## config.mk

```make
export PLATFORM = asap7
export DESIGN_NAME = rv32_div_unit
export DESIGN_NICKNAME = d
export VERILOG_FILES = /design/src/rtl/rv32_div_unit_pkg.sv /design/src/rtl/rv32_div_unit_step.sv /design/src/rtl/rv32_div_unit.sv
export SDC_FILE = /design/constraint.sdc
export NUM_CORES = 1
export LEC_CHECK = 0
export BUFFER_PORTS_ARGS = -buffer_cell BUFx2_ASAP7_75t_R
export CORE_MARGIN = 1
export CORE_UTILIZATION = 50
export CORNER = WC
export CTS_CLUSTER_DIAMETER = 5
export DETAILED_ROUTE_END_ITERATION = 12
export PLACE_DENSITY = 0.8
export SLEW_MARGIN = 20
export SYNTH_ARGS = -nofsm -noshare
export SYNTH_HDL_FRONTEND = slang
export SYNTH_SLANG_ARGS = --single-unit
export TNS_END_PERCENT = 5
```

## constraint.sdc

```tcl
# times in ps, capacitances in fF
create_clock -name clk -period 820 [get_ports clk]
set_input_delay 82 -clock clk [delete_from_list [all_inputs] [get_ports clk]]
set_output_delay 82 -clock clk [all_outputs]
set_load 3 [all_outputs]
```

## src/rtl/rv32_div_unit_pkg.sv

```systemverilog
// Shared types and constants for the RV32M iterative divider.
// Operation encoding, register tag type, divider FSM states and the
// architectural divide-by-zero quotient.
package rv32_div_unit_pkg;

  typedef enum logic [1:0] {
    divop_div  = 2'd0,
    divop_divu = 2'd1,
    divop_rem  = 2'd2,
    divop_remu = 2'd3
  } rv32_divop;

  typedef logic [4:0] rv32_register;

  typedef enum logic [1:0] {
    DIV_IDLE = 2'd0,
    DIV_CALC = 2'd1,
    DIV_FIX  = 2'd2,
    DIV_DONE = 2'd3
  } rv32_div_state;

  // Quotient returned by DIV/DIVU when the divisor is zero.
  localparam logic [31:0] RV32_DIV_ZERO_QUOT = 32'hFFFF_FFFF;

  // DIV and REM interpret their operands as two's-complement values.
  function automatic logic divop_is_signed(rv32_divop op);
    return (op == divop_div) || (op == divop_rem);
  endfunction

  // REM and REMU return the remainder instead of the quotient.
  function automatic logic divop_is_rem(rv32_divop op);
    return (op == divop_rem) || (op == divop_remu);
  endfunction

endpackage

```

## src/rtl/rv32_div_unit_step.sv

```systemverilog
// One combinational restoring-division step on unsigned magnitudes.
// The {rem, quot} pair is shifted left by one; the divisor is trial
// subtracted from the widened partial remainder and the difference is
// kept only when it does not go negative, in which case the new quotient
// bit is 1.
module rv32_div_step #(
  parameter int XLEN = 32
) (
  input  logic [XLEN-1:0] rem_i,
  input  logic [XLEN-1:0] quot_i,
  input  logic [XLEN-1:0] divisor_i,
  output logic [XLEN-1:0] rem_o,
  output logic [XLEN-1:0] quot_o
);

  logic [XLEN:0] rem_sh;
  logic [XLEN:0] diff;

  // Shift, trial subtract, restore on borrow.
  always_comb begin
    rem_sh = {rem_i, quot_i[XLEN-1]};
    diff   = rem_sh - {1'b0, divisor_i};
    if (!diff[XLEN]) begin
      rem_o  = diff[XLEN-1:0];
      quot_o = {quot_i[XLEN-2:0], 1'b1};
    end else begin
      rem_o  = rem_sh[XLEN-1:0];
      quot_o = {quot_i[XLEN-2:0], 1'b0};
    end
  end

endmodule

```

## src/rtl/rv32_div_unit.sv

```systemverilog
// RV32M DIV/DIVU/REM/REMU iterative radix-2 restoring divider.
// UNROLL restoring steps (1 or 2) are resolved per clock. Operands are
// reduced to magnitudes at capture and the signs are re-applied in
// DIV_FIX. Divide-by-zero and signed overflow return the RISC-V defined
// values.
// Optional macro RV32_DIV_FAST_SPECIAL_EN: when defined, those special
// cases bypass the iteration and report done one cycle after start.
module rv32_div_unit
  import rv32_div_unit_pkg::*;
#(
  parameter int XLEN   = 32,
  parameter int UNROLL = 1
) (
  input  logic            clk,
  input  logic            rst,
  input  logic            start,
  input  logic            flush,
  input  rv32_divop       divop,
  input  logic [XLEN-1:0] op_a,
  input  logic [XLEN-1:0] op_b,
  input  rv32_register    rd_in,
  output logic            busy,
  output logic            done,
  output logic [XLEN-1:0] result,
  output rv32_register    rd_out
);

  localparam int STEPS = XLEN / UNROLL;
  localparam int CNT_W = $clog2(STEPS + 1);
  // The package constant is 32 bits wide; this unit is an RV32 block.
  localparam logic [XLEN-1:0] ZERO_QUOT  = XLEN'(RV32_DIV_ZERO_QUOT);
  localparam logic [XLEN-1:0] SIGNED_MIN = {1'b1, {(XLEN-1){1'b0}}};

  rv32_div_state   state_q, state_d;
  logic [CNT_W-1:0] cnt_q, cnt_d;
  logic [XLEN-1:0] rem_q, rem_d;
  logic [XLEN-1:0] quot_q, quot_d;
  logic [XLEN-1:0] divisor_q, divisor_d;
  logic            quot_neg_q, quot_neg_d;
  logic            rem_neg_q, rem_neg_d;
  logic            is_rem_q, is_rem_d;
  logic            special_q, special_d;
  logic [XLEN-1:0] special_res_q, special_res_d;
  logic [XLEN-1:0] result_q, result_d;
  rv32_register    rd_q, rd_d;

  // Operand decode of the incoming request.
  logic            in_signed, in_rem, a_neg, b_neg;
  logic            div_zero, sgn_ovf, in_special;
  logic [XLEN-1:0] a_mag, b_mag, special_val;

  // Classify the request and compute magnitudes and the special result.
  always_comb begin
    in_signed  = divop_is_signed(divop);
    in_rem     = divop_is_rem(divop);
    a_neg      = in_signed & op_a[XLEN-1];
    b_neg      = in_signed & op_b[XLEN-1];
    a_mag      = a_neg ? (~op_a + 1'b1) : op_a;
    b_mag      = b_neg ? (~op_b + 1'b1) : op_b;
    div_zero   = (op_b == '0);
    sgn_ovf    = in_signed && (op_a == SIGNED_MIN) && (op_b == '1);
    in_special = div_zero | sgn_ovf;
    if (div_zero) begin
      special_val = in_rem ? op_a : ZERO_QUOT;
    end else begin
      special_val = in_rem ? '0 : SIGNED_MIN;
    end
  end

  // Chain of UNROLL restoring steps fed from the working registers.
  logic [UNROLL:0][XLEN-1:0] chain_rem;
  logic [UNROLL:0][XLEN-1:0] chain_quot;

  assign chain_rem[0]  = rem_q;
  assign chain_quot[0] = quot_q;

  generate
    for (genvar gi = 0; gi < UNROLL; gi++) begin : g_step
      rv32_div_step #(.XLEN(XLEN)) u_step (
        .rem_i     (chain_rem[gi]),
        .quot_i    (chain_quot[gi]),
        .divisor_i (divisor_q),
        .rem_o     (chain_rem[gi+1]),
        .quot_o    (chain_quot[gi+1])
      );
    end
  endgenerate

  // Sign-corrected result selected for the DIV_FIX cycle.
  logic [XLEN-1:0] quot_fix, rem_fix, fix_val;

  // Re-apply signs; special cases override the iterated value.
  always_comb begin
    quot_fix = quot_neg_q ? (~quot_q + 1'b1) : quot_q;
    rem_fix  = rem_neg_q ? (~rem_q + 1'b1) : rem_q;
    if (special_q) begin
      fix_val = special_res_q;
    end else begin
      fix_val = is_rem_q ? rem_fix : quot_fix;
    end
  end

  // Next-state and datapath update; flush always returns to idle.
  always_comb begin
    state_d       = state_q;
    cnt_d         = cnt_q;
    rem_d         = rem_q;
    quot_d        = quot_q;
    divisor_d     = divisor_q;
    quot_neg_d    = quot_neg_q;
    rem_neg_d     = rem_neg_q;
    is_rem_d      = is_rem_q;
    special_d     = special_q;
    special_res_d = special_res_q;
    result_d      = result_q;
    rd_d          = rd_q;

    case (state_q)
      DIV_IDLE: begin
        if (start && !flush) begin
          cnt_d         = CNT_W'(STEPS);
          rem_d         = '0;
          quot_d        = a_mag;
          divisor_d     = b_mag;
          quot_neg_d    = a_neg ^ b_neg;
          rem_neg_d     = a_neg;
          is_rem_d      = in_rem;
          special_d     = in_special;
          special_res_d = special_val;
          rd_d          = rd_in;
`ifdef RV32_DIV_FAST_SPECIAL_EN
          if (in_special) begin
            result_d = special_val;
            state_d  = DIV_DONE;
          end else begin
            state_d  = DIV_CALC;
          end
`else
          state_d = DIV_CALC;
`endif
        end
      end
      DIV_CALC: begin
        rem_d  = chain_rem[UNROLL];
        quot_d = chain_quot[UNROLL];
        cnt_d  = cnt_q - 1'b1;
        if (cnt_q == CNT_W'(1)) begin
          state_d = DIV_FIX;
        end
      end
      DIV_FIX: begin
        result_d = fix_val;
        state_d  = DIV_DONE;
      end
      DIV_DONE: begin
        state_d = DIV_IDLE;
      end
      default: begin
        state_d = DIV_IDLE;
      end
    endcase

    if (flush) begin
      state_d  = DIV_IDLE;
      result_d = result_q;
    end
  end

  // State and datapath registers, cleared by the asynchronous reset.
  always_ff @(posedge clk or posedge rst) begin
    if (rst) begin
      state_q       <= DIV_IDLE;
      cnt_q         <= '0;
      rem_q         <= '0;
      quot_q        <= '0;
      divisor_q     <= '0;
      quot_neg_q    <= 1'b0;
      rem_neg_q     <= 1'b0;
      is_rem_q      <= 1'b0;
      special_q     <= 1'b0;
      special_res_q <= '0;
      result_q      <= '0;
      rd_q          <= '0;
    end else begin
      state_q       <= state_d;
      cnt_q         <= cnt_d;
      rem_q         <= rem_d;
      quot_q        <= quot_d;
      divisor_q     <= divisor_d;
      quot_neg_q    <= quot_neg_d;
      rem_neg_q     <= rem_neg_d;
      is_rem_q      <= is_rem_d;
      special_q     <= special_d;
      special_res_q <= special_res_d;
      result_q      <= result_d;
      rd_q          <= rd_d;
    end
  end

  assign busy   = (state_q != DIV_IDLE);
  assign done   = (state_q == DIV_DONE) && !flush;
  assign result = result_q;
  assign rd_out = rd_q;

endmodule

```

## asap7_excerpts/config.mk

```make
# From asap7/config.mk (excerpt)
# The design's config.mk overrides what is set with ?=.
export DONT_USE_CELLS          = *x1p*_ASAP7* *xp*_ASAP7*
export DONT_USE_CELLS          += SDF* ICG*
export IO_PLACER_H             ?= M4
export IO_PLACER_V             ?= M5
export MIN_ROUTING_LAYER       ?= M2
export MIN_CLK_ROUTING_LAYER   ?= M4
export MAX_ROUTING_LAYER       ?= M7
```

## asap7_excerpts/tech.lef

```lef
# From asap7/lef/asap7_tech_1x_201209.lef (excerpt)
LAYER M2
  TYPE ROUTING ;
  DIRECTION HORIZONTAL ;
  WIDTH 0.018 ;
  PITCH 0.045 0.036 ;
END M2
LAYER M3
  TYPE ROUTING ;
  DIRECTION VERTICAL ;
  PITCH 0.036 ;
  WIDTH 0.018 ;
END M3
LAYER M4
  TYPE ROUTING ;
  DIRECTION HORIZONTAL ;
  PITCH 0.048 ;
  WIDTH 0.024 ;
END M4
LAYER M5
  TYPE ROUTING ;
  DIRECTION VERTICAL ;
  PITCH 0.048 ;
  WIDTH 0.024 ;
END M5
LAYER M6
  TYPE ROUTING ;
  DIRECTION HORIZONTAL ;
  PITCH 0.064 ;
  WIDTH 0.032 ;
END M6
LAYER M7
  TYPE ROUTING ;
  DIRECTION VERTICAL ;
  PITCH 0.064 ;
  WIDTH 0.032 ;
  TYPE ROUTING ;
  DIRECTION VERTICAL ;
END M7
# From asap7/lef/asap7sc7p5t_28_R_1x_220121a.lef (excerpt)
SITE asap7sc7p5t
  CLASS CORE ;
  SIZE 0.054 BY 0.270 ;
END asap7sc7p5t
```

## asap7_excerpts/setRC.tcl

```tcl
# From asap7/setRC.tcl (excerpt)
# kohm/um and fF/um, for estimates until the routed wires are extracted.
set_layer_rc -layer M2 -resistance 4.62311E-02 -capacitance 1.84542E-01
set_layer_rc -layer M3 -resistance 3.63251E-02 -capacitance 1.53955E-01
set_layer_rc -layer M4 -resistance 2.03083E-02 -capacitance 1.89434E-01
set_layer_rc -layer M5 -resistance 1.93005E-02 -capacitance 1.71593E-01
set_layer_rc -layer M6 -resistance 1.18619E-02 -capacitance 1.76146E-01
set_layer_rc -layer M7 -resistance 1.25311E-02 -capacitance 1.47030E-01
set_wire_rc -signal -resistance 3.23151E-02 -capacitance 1.73323E-01
set_wire_rc -clock -resistance 5.13971E-02 -capacitance 1.44549E-01
```

## asap7_excerpts/cells.lib

```liberty
/* An excerpt, not the whole library; the values are those that the flow read. Cells: for some kinds
   of gate, the type with the most instances after synthesis (run 1). It also covers part of the
   worst setup path after layout (run 1). Delay tables are given for some arcs of that path, cut to
   the rows and columns near its slews and loads. Of an arc's conditions, only those that set its
   delay on the path are kept. Units and nominal conditions, the same in each file, are given once.
   Everything else is left out. */
/* asap7/lib/NLDM/asap7sc7p5t_AO_RVT_SS_nldm_211120.lib.gz */
library (asap7sc7p5t_AO_RVT_SS_nldm_211120) {
  delay_model : table_lookup;
  capacitive_load_unit (1,ff);
  leakage_power_unit : "1pW";
  time_unit : "1ps";
  voltage_unit : "1V";
  nom_temperature : 100;
  nom_voltage : 0.63;
  operating_conditions (PVT_0P63V_100C) {
    process : 1;
    temperature : 100;
    voltage : 0.63;
  }
  lu_table_template (delay_template_7x7_x1) {
    variable_1 : input_net_transition;
    variable_2 : total_output_net_capacitance;
  }
  cell (AO21x1_ASAP7_75t_R) {
    area : 0.08748;
    leakage_power () {
      value : 1595.57;
    }
    pin (Y) {
      direction : output;
      function : "(A1 * A2) + (B)";
      timing () {
        related_pin : "A1";
        timing_sense : positive_unate;
        timing_type : combinational;
        cell_fall (delay_template_7x7_x1) {
          index_1 ("10, 20, 40");
          index_2 ("2.88, 5.76");
          values ( \
            "43.6294, 58.1717", \
            "46.5066, 61.0042", \
            "52.5318, 67.0777" \
          );
        }
      }
    }
    pin (A1) {
      direction : input;
      capacitance : 0.514506;
    }
    pin (A2) {
      direction : input;
      capacitance : 0.528252;
    }
    pin (B) {
      direction : input;
      capacitance : 0.529141;
    }
  }
}
/* asap7/lib/NLDM/asap7sc7p5t_INVBUF_RVT_SS_nldm_220122.lib.gz */
library (asap7sc7p5t_INVBUF_RVT_SS_nldm_211120) {
  lu_table_template (delay_template_7x7_x1) {
    variable_1 : input_net_transition;
    variable_2 : total_output_net_capacitance;
  }
  cell (BUFx2_ASAP7_75t_R) {
    area : 0.0729;
    pin (Y) {
      direction : output;
      function : "A";
      timing () {
        related_pin : "A";
        timing_sense : positive_unate;
        timing_type : combinational;
        cell_rise (delay_template_7x7_x1) {
          index_1 ("80, 160");
          index_2 ("5.76, 11.52, 23.04");
          values ( \
            "62.1418, 80.8792, 117.768", \
            "76.5867, 95.437, 132.318" \
          );
        }
      }
    }
    pin (A) {
      direction : input;
      capacitance : 0.5065;
    }
  }
  cell (INVx1_ASAP7_75t_R) {
    area : 0.04374;
    leakage_power () {
      value : 707.158;
    }
    pin (Y) {
      direction : output;
      function : "!A";
    }
    pin (A) {
      direction : input;
      capacitance : 0.578766;
    }
  }
}
/* asap7/lib/NLDM/asap7sc7p5t_SEQ_RVT_SS_nldm_220123.lib */
library (asap7sc7p5t_SEQ_RVT_SS_nldm_220123) {
  lu_table_template (delay_template_7x7) {
    variable_1 : input_net_transition;
    variable_2 : total_output_net_capacitance;
  }
  cell (DFFASRHQNx1_ASAP7_75t_R) {
    area : 0.37908;
    leakage_power () {
      value : 4004.39;
    }
    pin (QN) {
      direction : output;
      function : "IQN";
      timing () {
        related_pin : "CLK";
        timing_sense : non_unate;
        timing_type : rising_edge;
        cell_fall (delay_template_7x7) {
          index_1 ("20, 40");
          index_2 ("0.72, 1.44");
          values ( \
            "85.879, 95.2297", \
            "92.7843, 102.134" \
          );
        }
      }
    }
    pin (CLK) {
      direction : input;
      capacitance : 0.433982;
    }
    pin (D) {
      direction : input;
      capacitance : 0.527811;
    }
    pin (RESETN) {
      direction : input;
      capacitance : 0.704025;
    }
    pin (SETN) {
      direction : input;
      capacitance : 1.02641;
    }
    ff (IQN,IQNN) {
      clear : "!SETN";
      clocked_on : "CLK";
      next_state : "!D";
      preset : "!RESETN";
    }
  }
}
/* asap7/lib/NLDM/asap7sc7p5t_SIMPLE_RVT_SS_nldm_211120.lib.gz */
library (asap7sc7p5t_SIMPLE_RVT_SS_nldm_211120) {
  lu_table_template (delay_template_7x7_x1) {
    variable_1 : input_net_transition;
    variable_2 : total_output_net_capacitance;
  }
  cell (MAJx2_ASAP7_75t_R) {
    area : 0.13122;
    pin (Y) {
      direction : output;
      function : "(A * B) + (A * C) + (B * C)";
      timing () {
        related_pin : "C";
        timing_sense : positive_unate;
        timing_type : combinational;
        when : "(!A * B)";
        cell_fall (delay_template_7x7_x1) {
          index_1 ("5, 10, 20, 40");
          index_2 ("1.44, 2.88");
          values ( \
            "40.892, 46.3358", \
            "42.5983, 48.054", \
            "45.5792, 51.0205", \
            "50.9122, 56.3438" \
          );
        }
      }
    }
    pin (A) {
      direction : input;
      capacitance : 0.55588;
    }
    pin (B) {
      direction : input;
      capacitance : 1.04623;
    }
    pin (C) {
      direction : input;
      capacitance : 0.882621;
    }
  }
  cell (NAND2x1_ASAP7_75t_R) {
    area : 0.08748;
    pin (Y) {
      direction : output;
      function : "(!A) + (!B)";
      timing () {
        related_pin : "B";
        timing_sense : negative_unate;
        timing_type : combinational;
        cell_fall (delay_template_7x7_x1) {
          index_1 ("20, 40, 80, 160");
          index_2 ("1.44, 2.88");
          values ( \
            "17.3212, 23.6727", \
            "22.6604, 30.5918", \
            "29.4689, 40.4363", \
            "38.0318, 53.0942" \
          );
        }
      }
    }
    pin (A) {
      direction : input;
      capacitance : 0.924899;
    }
    pin (B) {
      direction : input;
      capacitance : 0.924444;
    }
  }
  cell (OR3x1_ASAP7_75t_R) {
    area : 0.08748;
    pin (Y) {
      direction : output;
      function : "(A) + (B) + (C)";
      timing () {
        related_pin : "B";
        timing_sense : positive_unate;
        timing_type : combinational;
        cell_rise (delay_template_7x7_x1) {
          index_1 ("80, 160, 320");
          index_2 ("2.88, 5.76");
          values ( \
            "53.4886, 72.1507", \
            "64.3752, 82.9802", \
            "78.9848, 97.4366" \
          );
        }
      }
    }
    pin (A) {
      direction : input;
      capacitance : 0.549179;
    }
    pin (B) {
      direction : input;
      capacitance : 0.510903;
    }
    pin (C) {
      direction : input;
      capacitance : 0.511424;
    }
  }
  cell (XNOR2x2_ASAP7_75t_R) {
    area : 0.16038;
    leakage_power () {
      value : 3279.96;
    }
    pin (Y) {
      direction : output;
      function : "(A * B) + (!A * !B)";
    }
    pin (A) {
      direction : input;
      capacitance : 0.902191;
    }
    pin (B) {
      direction : input;
      capacitance : 0.858791;
    }
  }
}
```

### Use of the excerpt's cells after synthesis (run 1)

Instances and area
* AO21x1: count 178, total area 15.571 µm²
* DFFASRHQNx1: count 177, total area 67.097 µm²
* INVx1: count 135, total area 5.905 µm²
* XNOR2x2: count 133, total area 21.331 µm²
* BUFx2: count 117, total area 8.529 µm²
* NAND2x1: count 88, total area 7.698 µm²
* OR3x1: count 50, total area 4.374 µm²
* MAJx2: count 16, total area 2.100 µm²
* types not in the excerpt (36): count 666, total area 75.320 µm²
* total: count 1560, total area 207.925 µm²

### Cell delays on the worst setup path of the routed design (run 1)

With extracted wires. A load is pins plus wire; the timer also models wire resistance, so a delay can differ from the table's value at that load.

* path type: register to register
* clock arrival at the launching flip-flop: 129.7 ps

Arc by arc
* DFFASRHQNx1: timing arc CLK->QN, edges rise->fall, input wire delay 0.0 ps, input slew 25.9 ps, load capacitance 1.38 fF, arc delay 96.4 ps
* INVx1: timing arc A->Y, edges fall->rise, input wire delay 0.1 ps, input slew 43.5 ps, load capacitance 2.96 fF, arc delay 38.4 ps
* NAND2x1: timing arc B->Y, edges rise->fall, input wire delay 0.3 ps, input slew 51.9 ps, load capacitance 1.65 fF, arc delay 25.9 ps
* FAx1: timing arc CI->CON, edges fall->rise, input wire delay 0.2 ps, input slew 29.5 ps, load capacitance 1.54 fF, arc delay 45.7 ps
* INVx1: timing arc A->Y, edges rise->fall, input wire delay 0.1 ps, input slew 80.1 ps, load capacitance 1.13 fF, arc delay 28.7 ps
* MAJx2: timing arc C->Y, edges fall->fall, input wire delay 0.1 ps, input slew 30.4 ps, load capacitance 0.95 fF, arc delay 46.5 ps
* MAJx2: timing arc C->Y, edges fall->fall, input wire delay 0.1 ps, input slew 18.3 ps, load capacitance 2.66 fF, arc delay 49.6 ps
* AO21x1: timing arc A1->Y, edges fall->fall, input wire delay 0.2 ps, input slew 27.0 ps, load capacitance 3.07 fF, arc delay 49.3 ps
* AOI211x1: timing arc A1->Y, edges fall->rise, input wire delay 0.7 ps, input slew 39.2 ps, load capacitance 4.20 fF, arc delay 59.7 ps
* OR3x1: timing arc B->Y, edges rise->rise, input wire delay 0.9 ps, input slew 104.6 ps, load capacitance 3.34 fF, arc delay 59.7 ps
* AO211x2: timing arc A1->Y, edges rise->rise, input wire delay 0.2 ps, input slew 54.7 ps, load capacitance 10.44 fF, arc delay 84.7 ps
* BUFx2: timing arc A->Y, edges rise->rise, input wire delay 4.9 ps, input slew 89.7 ps, load capacitance 8.81 fF, arc delay 73.1 ps
* AO21x1: timing arc A2->Y, edges rise->rise, input wire delay 1.5 ps, input slew 71.8 ps, load capacitance 0.51 fF, arc delay 39.2 ps
* AO32x1: timing arc A3->Y, edges rise->rise, input wire delay 0.0 ps, input slew 15.9 ps, load capacitance 0.76 fF, arc delay 36.1 ps

* data arrival time: 872.1 ps
* required time: 920.1 ps
* setup slack: 48.0 ps

==> impl_table.tex, run 1 <==
\begin{tabular}{lr}
\hline
Metric & Value \\
\hline
\multicolumn{2}{l}{\textbf{Flow run}} \\
\quad Max Cap Viol & 0 \\
\multicolumn{2}{l}{\textbf{STA}} \\
\quad Measured slew at the worst slew-check pin & 230 ps \\
\quad Min setup slack post-route & 48.0 ps \\
\quad Pins over their slew limit & 0 \\
\quad Minimum clock period after layout & 772 ps \\
\quad Total of endpoints with negative setup slack in the final report & 0 \\
\quad Relative slew margins & 28.2\% \\
\quad RSZ-0062 raised after global routing & no \\
\quad Total negative slack & 0 ps \\
\quad Peak Freq & 1.30 GHz \\
\quad Final Cycle Share & 94.1\% \\
\quad Setup clock skew after layout & 8.39 ps \\
\quad Final-report hold violation count & 0 \\
\multicolumn{2}{l}{\textbf{Power and ir drop}} \\
\quad Total power density per cell area & 3300 mW/mm2 \\
\quad Leakage power total & 2500 nW \\
\quad Maximum vdd ir drop & 0.00177 V \\
\multicolumn{2}{l}{\textbf{Run status}} \\
\quad Outcome & completed \\
\multicolumn{2}{l}{\textbf{Worst setup path}} \\
\quad Startpoint of the worst register-to-register path & divisor\_q[0] \\
\quad Launch point of the worst path & divisor\_q[0] \\
\quad Class of the most critical setup path & reg2reg \\
\quad Nature of the critical path startpoint & flop \\
\quad Crit path arrival time & 872 ps \\
\quad Critical Path RT & 920 ps \\
\quad Largest fanout on the critical path & 13 \\
\quad Critical path capture point type & flop \\
\multicolumn{2}{l}{\textbf{Placement}} \\
\quad Estimated wirelength of the detail-placed design & 3650 um \\
\quad Worst setup timing slack at the placement stage & 19.1 ps \\
\quad Input/output buffers & 113 \\
\quad Final RePlAce weighted congestion & 0.592 \\
\multicolumn{2}{l}{\textbf{Floorplan}} \\
\quad Effective utilization at floorplan & 50.4\% \\
\quad Height of the die & 22.4 um \\
\quad Die X-Extent & 22.4 um \\
\quad Row count & 75 \\
\quad Die area & 501 um2 \\
\quad Number of top-level pins & 114 \\
\quad Placeable core area & 412 um2 \\
\multicolumn{2}{l}{\textbf{Clocking}} \\
\quad Worst-Skew Late Latency & 132 ps \\
\quad CTS sink cnt & 177 \\
\quad Cts bufs inserted & 17 \\
\quad CTS Root Buffer Type & BUFx4 \\
\quad Worst-path clk slew & 26 ps \\
\quad TritonCTS clock tree & done \\
\quad \# Post-CTS Setup Buffers & 0 \\
\quad Max H-tree Level & 4 \\
\quad Number of buffers on the longest clock path & 2 \\
\multicolumn{2}{l}{\textbf{Final layout}} \\
\quad Share of final-layout standard cells stronger than drive strength 1 & 41.1\% \\
\quad Area growth from synthesis to layout & 10.4\% \\
\quad \# diodes & 0 \\
\quad Total number of nets in the final design & 1,878 \\
\quad Filler cell count & 2,110 \\
\multicolumn{2}{l}{\textbf{Yosys}} \\
\quad Unique masters post-synth & 44 \\
\quad Seq cells post-synth & 177 \\
\quad Avg Inst Size Synth & 0.133 um2 \\
\quad Prevailing post-synth register cell & DFFASRHQNx1 \\
\quad Async S/R FF share, synth & 100\% \\
\quad Commonest cells post-synth & AO21x1 (178), DFFASRHQNx1 (177), INVx1 (135) \\
\quad Top post-synthesis cells by area & DFFASRHQNx1 (32\%), XNOR2x2 (10\%), AO21x1 (7.5\%), OA21x2 (5.5\%), OA211x2 (4.4\%) \\
\quad Largest area contributor in the netlist & DFFASRHQNx1 \\
\quad Post-synthesis instance area & 208 um2 \\
\quad Ys Warns & 1 \\
\quad Synth Instances & 1,560 \\
\quad Most common cell in the netlist & AO21x1 \\
\quad Top-area cell type share of the netlist area & 32.3\% \\
\quad Post-synthesis sequential area ratio & 32.3\% \\
\multicolumn{2}{l}{\textbf{GRT}} \\
\quad Global-route congestion overflow total & 0 \\
\quad Gr usage total & 11.4\% \\
\quad Wire length of the first global-routing pass & 7350 um \\
\quad Via count of the first global-routing pass & 13.7k \\
\quad Maximum number of pins on one net before global-route repair & 82 \\
\multicolumn{2}{l}{\textbf{Route}} \\
\quad Remaining antenna violation count & 0 \\
\quad WL/cell & 2.46 um \\
\quad Detailed router's first-iteration violation count & 494 \\
\quad Number of optimization iterations in the first detailed-route pass & 6 \\
\quad DRC viols & 0 \\
\quad Vias/cell & 8.03 \\
\quad Via count & 15.8k \\
\quad Total wire length & 4830 um \\
\multicolumn{2}{l}{\textbf{Worst hold path}} \\
\quad Start point of the worst hold path & op\_b[30] \\
\quad Min-delay worst type & in2reg \\
\hline
\end{tabular}
## final timing paths
kind	endpoint	slack (ps)	cells past startpoint
setup / recovery	rem_q[0]	48	13
hold / removal	divisor_q[30]	9	3
setup reg to reg	rem_q[0]	48	13
hold reg to reg	result[19]	84	1
max in group asynchronous	special_res_q[24]	521	6
min in group asynchronous	result[17]	22	3
## where the power goes
| group | switching [mW] | total (mW) | internal [mW] |
|---|---|---|---|
| combinational | 0.158 | 0.336 | 0.176 |
| clock | 0.0797 | 0.165 | 0.0850 |
| sequential | 0.0451 | 0.256 | 0.210 |
## layout by cell type (no fill, tap or decap), drive strengths merged, types with 10 or more instances in the layout
cell type	instances
OR3	50
NAND3	16
XNOR2	133
OR2	31
OA21	113
NAND2	88
AOI21	14
OA211	78
OA222	11
AND3	50
AOI211	14
XOR2	45
AND2	98
AO32	37
TIEHI	177
BUF	188
DFFASRHQN	177
OR4	13
INV	143
MAJ	16
OAI21	35
NOR2	31
AND5	10
AO21	178
AND4	24
## per-stage QoR
| stage | power [mW] | cell area [um2] | utilization, % | instances | hold WS [ps] |
|---|---|---|---|---|---|
| floorplan | 0.532 | 216 | - | 1736 | 74.6 |
| global placement | 0.587 | 223 | 54.0 | 1919 | 83.3 |
| detailed placement | 0.592 | 223 | 54.0 | 1919 | 84.9 |
| CTS | 0.755 | 228 | 55.4 | 1958 | 0.353 |
| global route | 0.782 | 229 | 55.7 | 1964 | 0.703 |
| finish | 0.756 | 229 | 55.7 | 1964 | 8.57 |
## critical path: stages (launching register included)
cell and delay, ps:
DFFASRHQNx1 96, INVx1 38, NAND2x1 26, FAx1 46, INVx1 29, MAJx2 47
MAJx2 50, AO21x1 49, AOI211x1 60, OR3x1 60, AO211x2 85, BUFx2 73
AO21x1 39, AO32x1 36
## kinds of logic (layout without fill, tap and decap cells)
| family | after synthesis | count (layout) | synth area share [%] |
|---|---|---|---|
| XOR/XNOR | 178 | 178 | 13.7 |
| AND/OR/NAND/NOR | 419 | 419 | 18.9 |
| other | 1 | 177 | 0.0210 |
| buffers and inverters | 255 | 332 | 7.12 |
| flip-flops | 177 | 177 | 32.3 |
| adder cells (fa/ha/maj) | 17 | 17 | 1.11 |
| AO/OA/AOI/OAI | 513 | 514 | 26.9 |
## final cells by class
| cell class | count | area, um2 | share of cell area (%) |
|---|---|---|---|
| well taps | 150 | 4.37 | 1.91 |
| multi-input cells | 1128 | 126 | 55.0 |
| inverters | 135 | 6.01 | 2.62 |
| tie cells | 177 | 7.74 | 3.37 |
| repair buffers | 166 | 12.8 | 5.60 |
| clock inverters | 9 | 1.12 | 0.489 |
| clock buffers | 22 | 4.07 | 1.77 |
| flip-flops and latches | 177 | 67.1 | 29.2 |
## flip-flops by register name, indices dropped and copies added (netlist names)
| name | flops |
|---|---|
| rem_neg_q | 1 |
| is_rem_q | 1 |
| quot_q | 32 |
| rem_q | 32 |
| rd_out | 5 |
| divisor_q | 32 |
| quot_neg_q | 1 |
| result | 32 |
| state_q | 2 |
| special_res_q | 32 |
| special_q | 1 |
| cnt_q | 6 |
## metal layers
layer / global-route usage (%) / wire, um
M7: 0 / 0
M6: 0 / 0
M5: 2.60 / 119
M4: 2.42 / 625
M3: 22.8 / 2400
M2: 28.2 / 1680
## repair_timing
item,in CTS,in global routing
hold endpoints to repair,30,3
setup endpoints to repair,0,2
hold buffers,8,3
resized for setup,0,0
(Power assumes the default switching activity.)
==> inputs of run 2 (changes only) <==
- BUFFER_PORTS_ARGS: -buffer_cell BUFx2_ASAP7_75t_R -> -buffer_cell BUFx4_ASAP7_75t_R
==> impl_table.tex, run 2 (synthesis gave the netlist of run 1 again) <==
\begin{tabular}{lr}
\hline
Metric & Value \\
\hline
\multicolumn{2}{l}{\textbf{Worst setup path}} \\
\quad Kind of cell adding the most delay to the critical path & compound AO/OA/AOI/OAI gates \\
\quad Largest fanout on the critical path & 24 \\
\quad Cell type of the slowest stage on the worst timing path & AO211x2 \\
\quad Critical path capture point type & flop \\
\quad Critical Path RT & 923 ps \\
\quad Chain of cells forming the critical path & INVx1, NAND2x1, FAx1, INVx1, MAJx2, MAJx2, AO21x1, AOI211x1, OR3x1, AO211x2, BUFx2, AO21x1, AO32x1 \\
\quad Crit path arrival time & 891 ps \\
\quad CP bufs+invs & 3 \\
\quad Crit-path max cell delay & 106 ps \\
\quad Nature of the critical path startpoint & flop \\
\quad Class of the most critical setup path & reg2reg \\
\multicolumn{2}{l}{\textbf{Power and ir drop}} \\
\quad Leakage power total & 2580 nW \\
\quad Total chip power & 0.763 mW \\
\quad Maximum vdd ir drop & 0.00174 V \\
\quad Total power density per cell area & 3290 mW/mm2 \\
\multicolumn{2}{l}{\textbf{Clocking}} \\
\quad \# Post-CTS Setup Buffers & 0 \\
\quad Count of cells resized by post-cts repair & 0 \\
\quad Max H-tree Level & 4 \\
\quad TritonCTS clock tree & done \\
\quad Hold Buf Count CTS & 4 \\
\quad CTS sink cnt & 177 \\
\quad Worst-Skew Late Latency & 132 ps \\
\quad Worst-path clk slew & 26 ps \\
\quad Cts bufs inserted & 17 \\
\quad CTS Root Buffer Type & BUFx4 \\
\quad Number of buffers on the longest clock path & 2 \\
\multicolumn{2}{l}{\textbf{Route}} \\
\quad Via count & 15.7k \\
\quad M4 wire length & 579 um \\
\quad Remaining antenna violation count & 0 \\
\quad Detailed router's first-iteration violation count & 462 \\
\quad Vias/cell & 8.03 \\
\quad WL/cell & 2.46 um \\
\quad Number of optimization iterations in the first detailed-route pass & 4 \\
\quad DRC viols & 0 \\
\quad Total wire length & 4820 um \\
\quad M3 routed WL & 2420 um \\
\quad M2 wire length & 1720 um \\
\multicolumn{2}{l}{\textbf{Placement}} \\
\quad Estimated wirelength of the detail-placed design & 3670 um \\
\quad Final RePlAce weighted congestion & 0.570 \\
\quad Input/output buffers & 113 \\
\multicolumn{2}{l}{\textbf{STA}} \\
\quad Measured slew at the worst slew-check pin & 246 ps \\
\quad Relative slew margins & 23.0\% \\
\quad Final-report hold violation count & 0 \\
\quad Pins over their slew limit & 0 \\
\quad Worst hold slack after final layout & 14.7 ps \\
\quad Peak Freq & 1.27 GHz \\
\quad Final Cycle Share & 96.1\% \\
\quad Total negative slack & 0 ps \\
\quad RSZ-0062 raised after global routing & no \\
\quad Setup clock skew after layout & 8.65 ps \\
\quad Minimum clock period after layout & 788 ps \\
\quad Total of endpoints with negative setup slack in the final report & 0 \\
\multicolumn{2}{l}{\textbf{GRT}} \\
\quad Maximum number of pins on one net before global-route repair & 82 \\
\quad Wire length of the first global-routing pass & 7390 um \\
\quad Via count of the first global-routing pass & 13.8k \\
\quad Gr usage total & 11.5\% \\
\quad Global-route congestion overflow total & 0 \\
\multicolumn{2}{l}{\textbf{Floorplan}} \\
\quad Row count & 75 \\
\quad Die X-Extent & 22.4 um \\
\quad Effective utilization at floorplan & 50.4\% \\
\quad Die area & 501 um2 \\
\quad Placeable core area & 412 um2 \\
\quad Height of the die & 22.4 um \\
\quad Number of top-level pins & 114 \\
\multicolumn{2}{l}{\textbf{Final layout}} \\
\quad Filler cell count & 2,133 \\
\quad Storage element area & 67.1 um2 \\
\quad Share of final-layout standard cells stronger than drive strength 1 & 40.9\% \\
\quad Commonest cells after routing, fill and taps aside & AO21x1 (178), DFFASRHQNx1 (177), TIEHIx1 (177), XNOR2x2 (133), INVx1 (132) \\
\quad \# diodes & 0 \\
\quad Area growth from synthesis to layout & 11.4\% \\
\quad Most common cell after layout, fill and taps aside & AO21x1 \\
\quad Area of the multi-input gates & 126 um2 \\
\quad Total number of nets in the final design & 1,872 \\
\multicolumn{2}{l}{\textbf{Flow run}} \\
\quad Max Cap Viol & 0 \\
\multicolumn{2}{l}{\textbf{Worst hold path}} \\
\quad Min-delay worst type & in2reg \\
\multicolumn{2}{l}{\textbf{Run status}} \\
\quad Outcome & completed \\
\hline
\end{tabular}
[run 2: routing by layer]
metal	vias to the layer above	GRT usage, %	share of wire [%]
M4	97	2.89	12
M7	-	0	0
M1	5733	-	-
M5	2	2.34	2.1
M6	0	0	0
M2	8706	27.3	36
M3	1184	23.5	50
[run 2: layout make-up]
cell class | count | share of cell area [%]
Sequential cell | 177 | 29.0
Multi-Input combinational cell | 1127 | 54.4
Tie cell | 177 | 3.34
Clock buffer | 21 | 1.64
Tap cell | 150 | 1.89
Clock inverter | 10 | 0.504
Inverter | 135 | 2.59
Timing Repair Buffer | 161 | 6.64
[run 2: final timing paths]
path                                      end  cells after the start         start  slack (ps)
worst min-delay path             divisor_q[7]                      4       op_b[7]          15
worst max register to register       rem_q[0]                     13  divisor_q[0]          32
worst max-delay path                 rem_q[0]                     13  divisor_q[0]          32
worst min register to register     result[18]                      1    result[18]          84
max in group asynchronous       divisor_q[26]                      4           rst         548
min in group asynchronous          result[16]                      3           rst          18
[run 2: report_power, final]
part	switching [mW]	internal [mW]	total, mW	leakage [nW]
clock network	0.0790	0.0797	0.159	92.7
logic	0.158	0.188	0.348	2100
registers	0.0449	0.211	0.256	386
total	0.281	0.479	0.763	2580
[run 2: worst reg2reg max path, delay by kind of cell (launching register included)]
| family | cells | stage delay [ps] |
|---|---|---|
| buffers and inverters | 3 | 160 |
| and+or+nand+nor | 2 | 75 |
| adders and majority gates | 3 | 141 |
| AOI/OAI and AO/OA | 5 | 289 |
| DFF | 1 | 96 |
[run 2: through the flow]
stage          setup WS (ps)  instance area (um2)  std cells  utilization, %
5_1_grt                 9.84                  232       1958            56.2
4_1_cts                 41.7                  231       1956            56.1
3_5_place_dp            15.0                  226       1921            54.9
3_3_place_gp            21.9                  226       1919            54.8
6_report                31.9                  232       1958            56.2
2_1_floorplan           38.3                  216       1736               -
==> inputs of run 3 (changes only) <==
- ABC_AREA: default -> 1
- PLACE_DENSITY: 0.8 -> 0.79
==> impl_table.tex, run 3 <==
\begin{tabular}{lr}
\hline
Metric & Value \\
\hline
\multicolumn{2}{l}{\textbf{Clocking}} \\
\quad Hold Buf Count CTS & 1 \\
\quad Worst-Skew Late Latency & 122 ps \\
\quad Worst-path clk slew & 22 ps \\
\quad CTS Root Buffer Type & BUFx8 \\
\quad Cts bufs inserted & 17 \\
\quad CTS sink cnt & 177 \\
\quad \# Post-CTS Setup Buffers & 0 \\
\quad TritonCTS clock tree & done \\
\quad Max H-tree Level & 4 \\
\quad Count of cells resized by post-cts repair & 0 \\
\quad Number of buffers on the longest clock path & 2 \\
\multicolumn{2}{l}{\textbf{Route}} \\
\quad DRC viols & 0 \\
\quad Via count & 18.4k \\
\quad M4 wire length & 739 um \\
\quad WL/cell & 2.44 um \\
\quad Remaining antenna violation count & 0 \\
\quad M3 routed WL & 2820 um \\
\quad Total wire length & 5760 um \\
\quad Number of optimization iterations in the first detailed-route pass & 4 \\
\quad Vias/cell & 7.79 \\
\quad M2 wire length & 2080 um \\
\quad Detailed router's first-iteration violation count & 460 \\
\multicolumn{2}{l}{\textbf{Final layout}} \\
\quad Filler cell count & 2,385 \\
\quad Most common cell after layout, fill and taps aside & INVx1 \\
\quad Commonest cells after routing, fill and taps aside & INVx1 (257), OAI21x1 (229), AO21x1 (226), NOR2x1 (183) \\
\quad Total number of nets in the final design & 2,264 \\
\quad \# diodes & 0 \\
\quad Area growth from synthesis to layout & 11.6\% \\
\quad Share of final-layout standard cells stronger than drive strength 1 & 21.1\% \\
\quad Post-layout util & 56.3\% \\
\quad Finished layout cell area & 264 um2 \\
\multicolumn{2}{l}{\textbf{GRT}} \\
\quad Wire length of the first global-routing pass & 8760 um \\
\quad Global-route congestion overflow total & 0 \\
\quad Via count of the first global-routing pass & 16.0k \\
\quad Maximum number of pins on one net before global-route repair & 75 \\
\quad Gr usage total & 12.2\% \\
\multicolumn{2}{l}{\textbf{STA}} \\
\quad RSZ-0062 raised after global routing & no \\
\quad Final-report hold violation count & 0 \\
\quad Total negative slack & 0 ps \\
\quad Final Cycle Share & 89.2\% \\
\quad Total of endpoints with negative setup slack in the final report & 0 \\
\quad Measured slew at the worst slew-check pin & 249 ps \\
\quad Peak Freq & 1.37 GHz \\
\quad Setup clock skew after layout & 15.5 ps \\
\quad Relative slew margins & 22.1\% \\
\quad Minimum clock period after layout & 732 ps \\
\quad Pins over their slew limit & 0 \\
\quad Worst hold slack after final layout & 6.11 ps \\
\quad Min setup slack post-route & 88.2 ps \\
\multicolumn{2}{l}{\textbf{Floorplan}} \\
\quad Die X-Extent & 23.8 um \\
\quad Row count & 80 \\
\quad Placeable core area & 469 um2 \\
\quad Height of the die & 23.8 um \\
\quad Effective utilization at floorplan & 50.5\% \\
\quad Number of top-level pins & 114 \\
\quad Die area & 564 um2 \\
\multicolumn{2}{l}{\textbf{Yosys}} \\
\quad Avg Inst Size Synth & 0.122 um2 \\
\quad Post-synthesis instance area & 237 um2 \\
\quad Unique masters post-synth & 40 \\
\quad Most common cell in the netlist & INVx1 \\
\quad Prevailing post-synth register cell & DFFASRHQNx1 \\
\quad Commonest cells post-synth & INVx1 (265), OAI21x1 (229), AO21x1 (227) \\
\quad Largest area contributor in the netlist & DFFASRHQNx1 \\
\quad Post-synthesis sequential area ratio & 28.3\% \\
\quad Synth Instances & 1,948 \\
\quad Top post-synthesis cells by area & DFFASRHQNx1 (28\%), OAI21x1 (11\%), AO21x1 (8.4\%), NOR2x1 (6.8\%), XOR2x2 (5.6\%) \\
\quad Ys Warns & 1 \\
\quad Async S/R FF share, synth & 100\% \\
\quad Seq cells post-synth & 177 \\
\quad Top-area cell type share of the netlist area & 28.3\% \\
\multicolumn{2}{l}{\textbf{Worst setup path}} \\
\quad Kind of cell adding the most delay to the critical path & simple AND/OR/NAND/NOR gates \\
\quad Class of the most critical setup path & reg2reg \\
\quad Chain of cells forming the critical path & INVx1, FAx1, INVx1, NAND3x1, AOI21x1, NAND2x2, AOI21x1, OAI21x1, NAND3x1, NAND2x2, BUFx5, OAI21x1, OAI21x1 \\
\quad Crit-path max cell delay & 112 ps \\
\quad CP bufs+invs & 3 \\
\quad Cell type of the slowest stage on the worst timing path & DFFASRHQNx1 \\
\quad Critical path capture point type & flop \\
\quad CP dominant cell by count & OAI21x1 \\
\quad Nature of the critical path startpoint & flop \\
\quad Largest fanout on the critical path & 19 \\
\quad Critical Path RT & 905 ps \\
\quad Crit path arrival time & 817 ps \\
\multicolumn{2}{l}{\textbf{Placement}} \\
\quad Estimated wirelength of the detail-placed design & 4590 um \\
\quad Worst setup timing slack at the placement stage & 97.8 ps \\
\quad Post-DP Area & 255 um2 \\
\quad Input/output buffers & 113 \\
\quad Final RePlAce weighted congestion & 0.598 \\
\multicolumn{2}{l}{\textbf{Power and ir drop}} \\
\quad Maximum vdd ir drop & 0.00298 V \\
\quad Leakage power total & 2670 nW \\
\quad Total power density per cell area & 6170 mW/mm2 \\
\multicolumn{2}{l}{\textbf{Worst hold path}} \\
\quad Min-delay worst type & in2reg \\
\multicolumn{2}{l}{\textbf{Run status}} \\
\quad Outcome & completed \\
\multicolumn{2}{l}{\textbf{Flow run}} \\
\quad Max Cap Viol & 0 \\
\hline
\end{tabular}
## run 3: final timing paths
path                             startpoint                to  slack (ps)  depth (start not counted)
hold reg to reg            special_res_q[1]  special_res_q[1]          82                          1
hold / removal                        flush        state_q[0]           6                          3
max in group asynchronous               rst      divisor_q[9]         582                          3
min in group asynchronous               rst         result[2]          16                          2
setup reg to reg                   rem_q[0]          rem_q[2]          88                         13
setup / recovery                   rem_q[0]          rem_q[2]          88                         13
## run 3: metrics by stage
step           total power [mW]  std cells
2_1_floorplan              1.26       2124
3_5_place_dp               1.41       2318
3_3_place_gp               1.39       2316
4_1_cts                    1.62       2351
5_1_grt                    1.69       2361
6_report                   1.63       2361
## run 3: worst register-to-register path, stage by stage (launching register included)
cell and delay [ps]:
DFFASRHQNx1 112, INVx1 56, FAx1 67, INVx1 43, NAND3x1 45, AOI21x1 33
NAND2x2 26, AOI21x1 23, OAI21x1 30, NAND3x1 41, NAND2x2 79, BUFx5 88
OAI21x1 30, OAI21x1 22
## run 3: where the power goes
part | total, mW | switching, mW | internal, mW
logic | 1.07 | 0.590 | 0.474
registers | 0.352 | 0.0934 | 0.259
clock network | 0.213 | 0.0902 | 0.122
total | 1.63 | 0.774 | 0.854
## run 3: final cells by class
| class | instances | area, um2 | share of cell area, % |
|---|---|---|---|
| tie cells | 177 | 7.74 | 2.93 |
| repair buffers | 148 | 16.2 | 6.13 |
| well taps | 160 | 4.67 | 1.77 |
| clock inverters | 12 | 1.81 | 0.684 |
| multi-input cells | 1401 | 149 | 56.5 |
| flip-flops and latches | 177 | 67.1 | 25.4 |
| clock buffers | 20 | 5.66 | 2.14 |
| inverters | 266 | 11.8 | 4.48 |
## run 3: layer usage
metal / track usage (%) / part of all wire [%] / up-vias
M1: - / - / 6778
M2: 30.1 / 36 / 10100
M3: 24.3 / 49 / 1415
M4: 3.18 / 13 / 90
M5: 1.91 / 1.7 / 5
M6: 0.592 / 0.26 / 0
M7: 0 / 0 / -
## run 3: cells by family after synthesis
kind of cell    Yosys count  synth area share (%)
xor+xnor                107                  7.26
other cells               1                0.0185
fa+ha+maj                 6                 0.363
simple gates            605                  24.1
flops                   177                  28.3
compound gates          683                  31.3
buf+inv                 369                  8.62
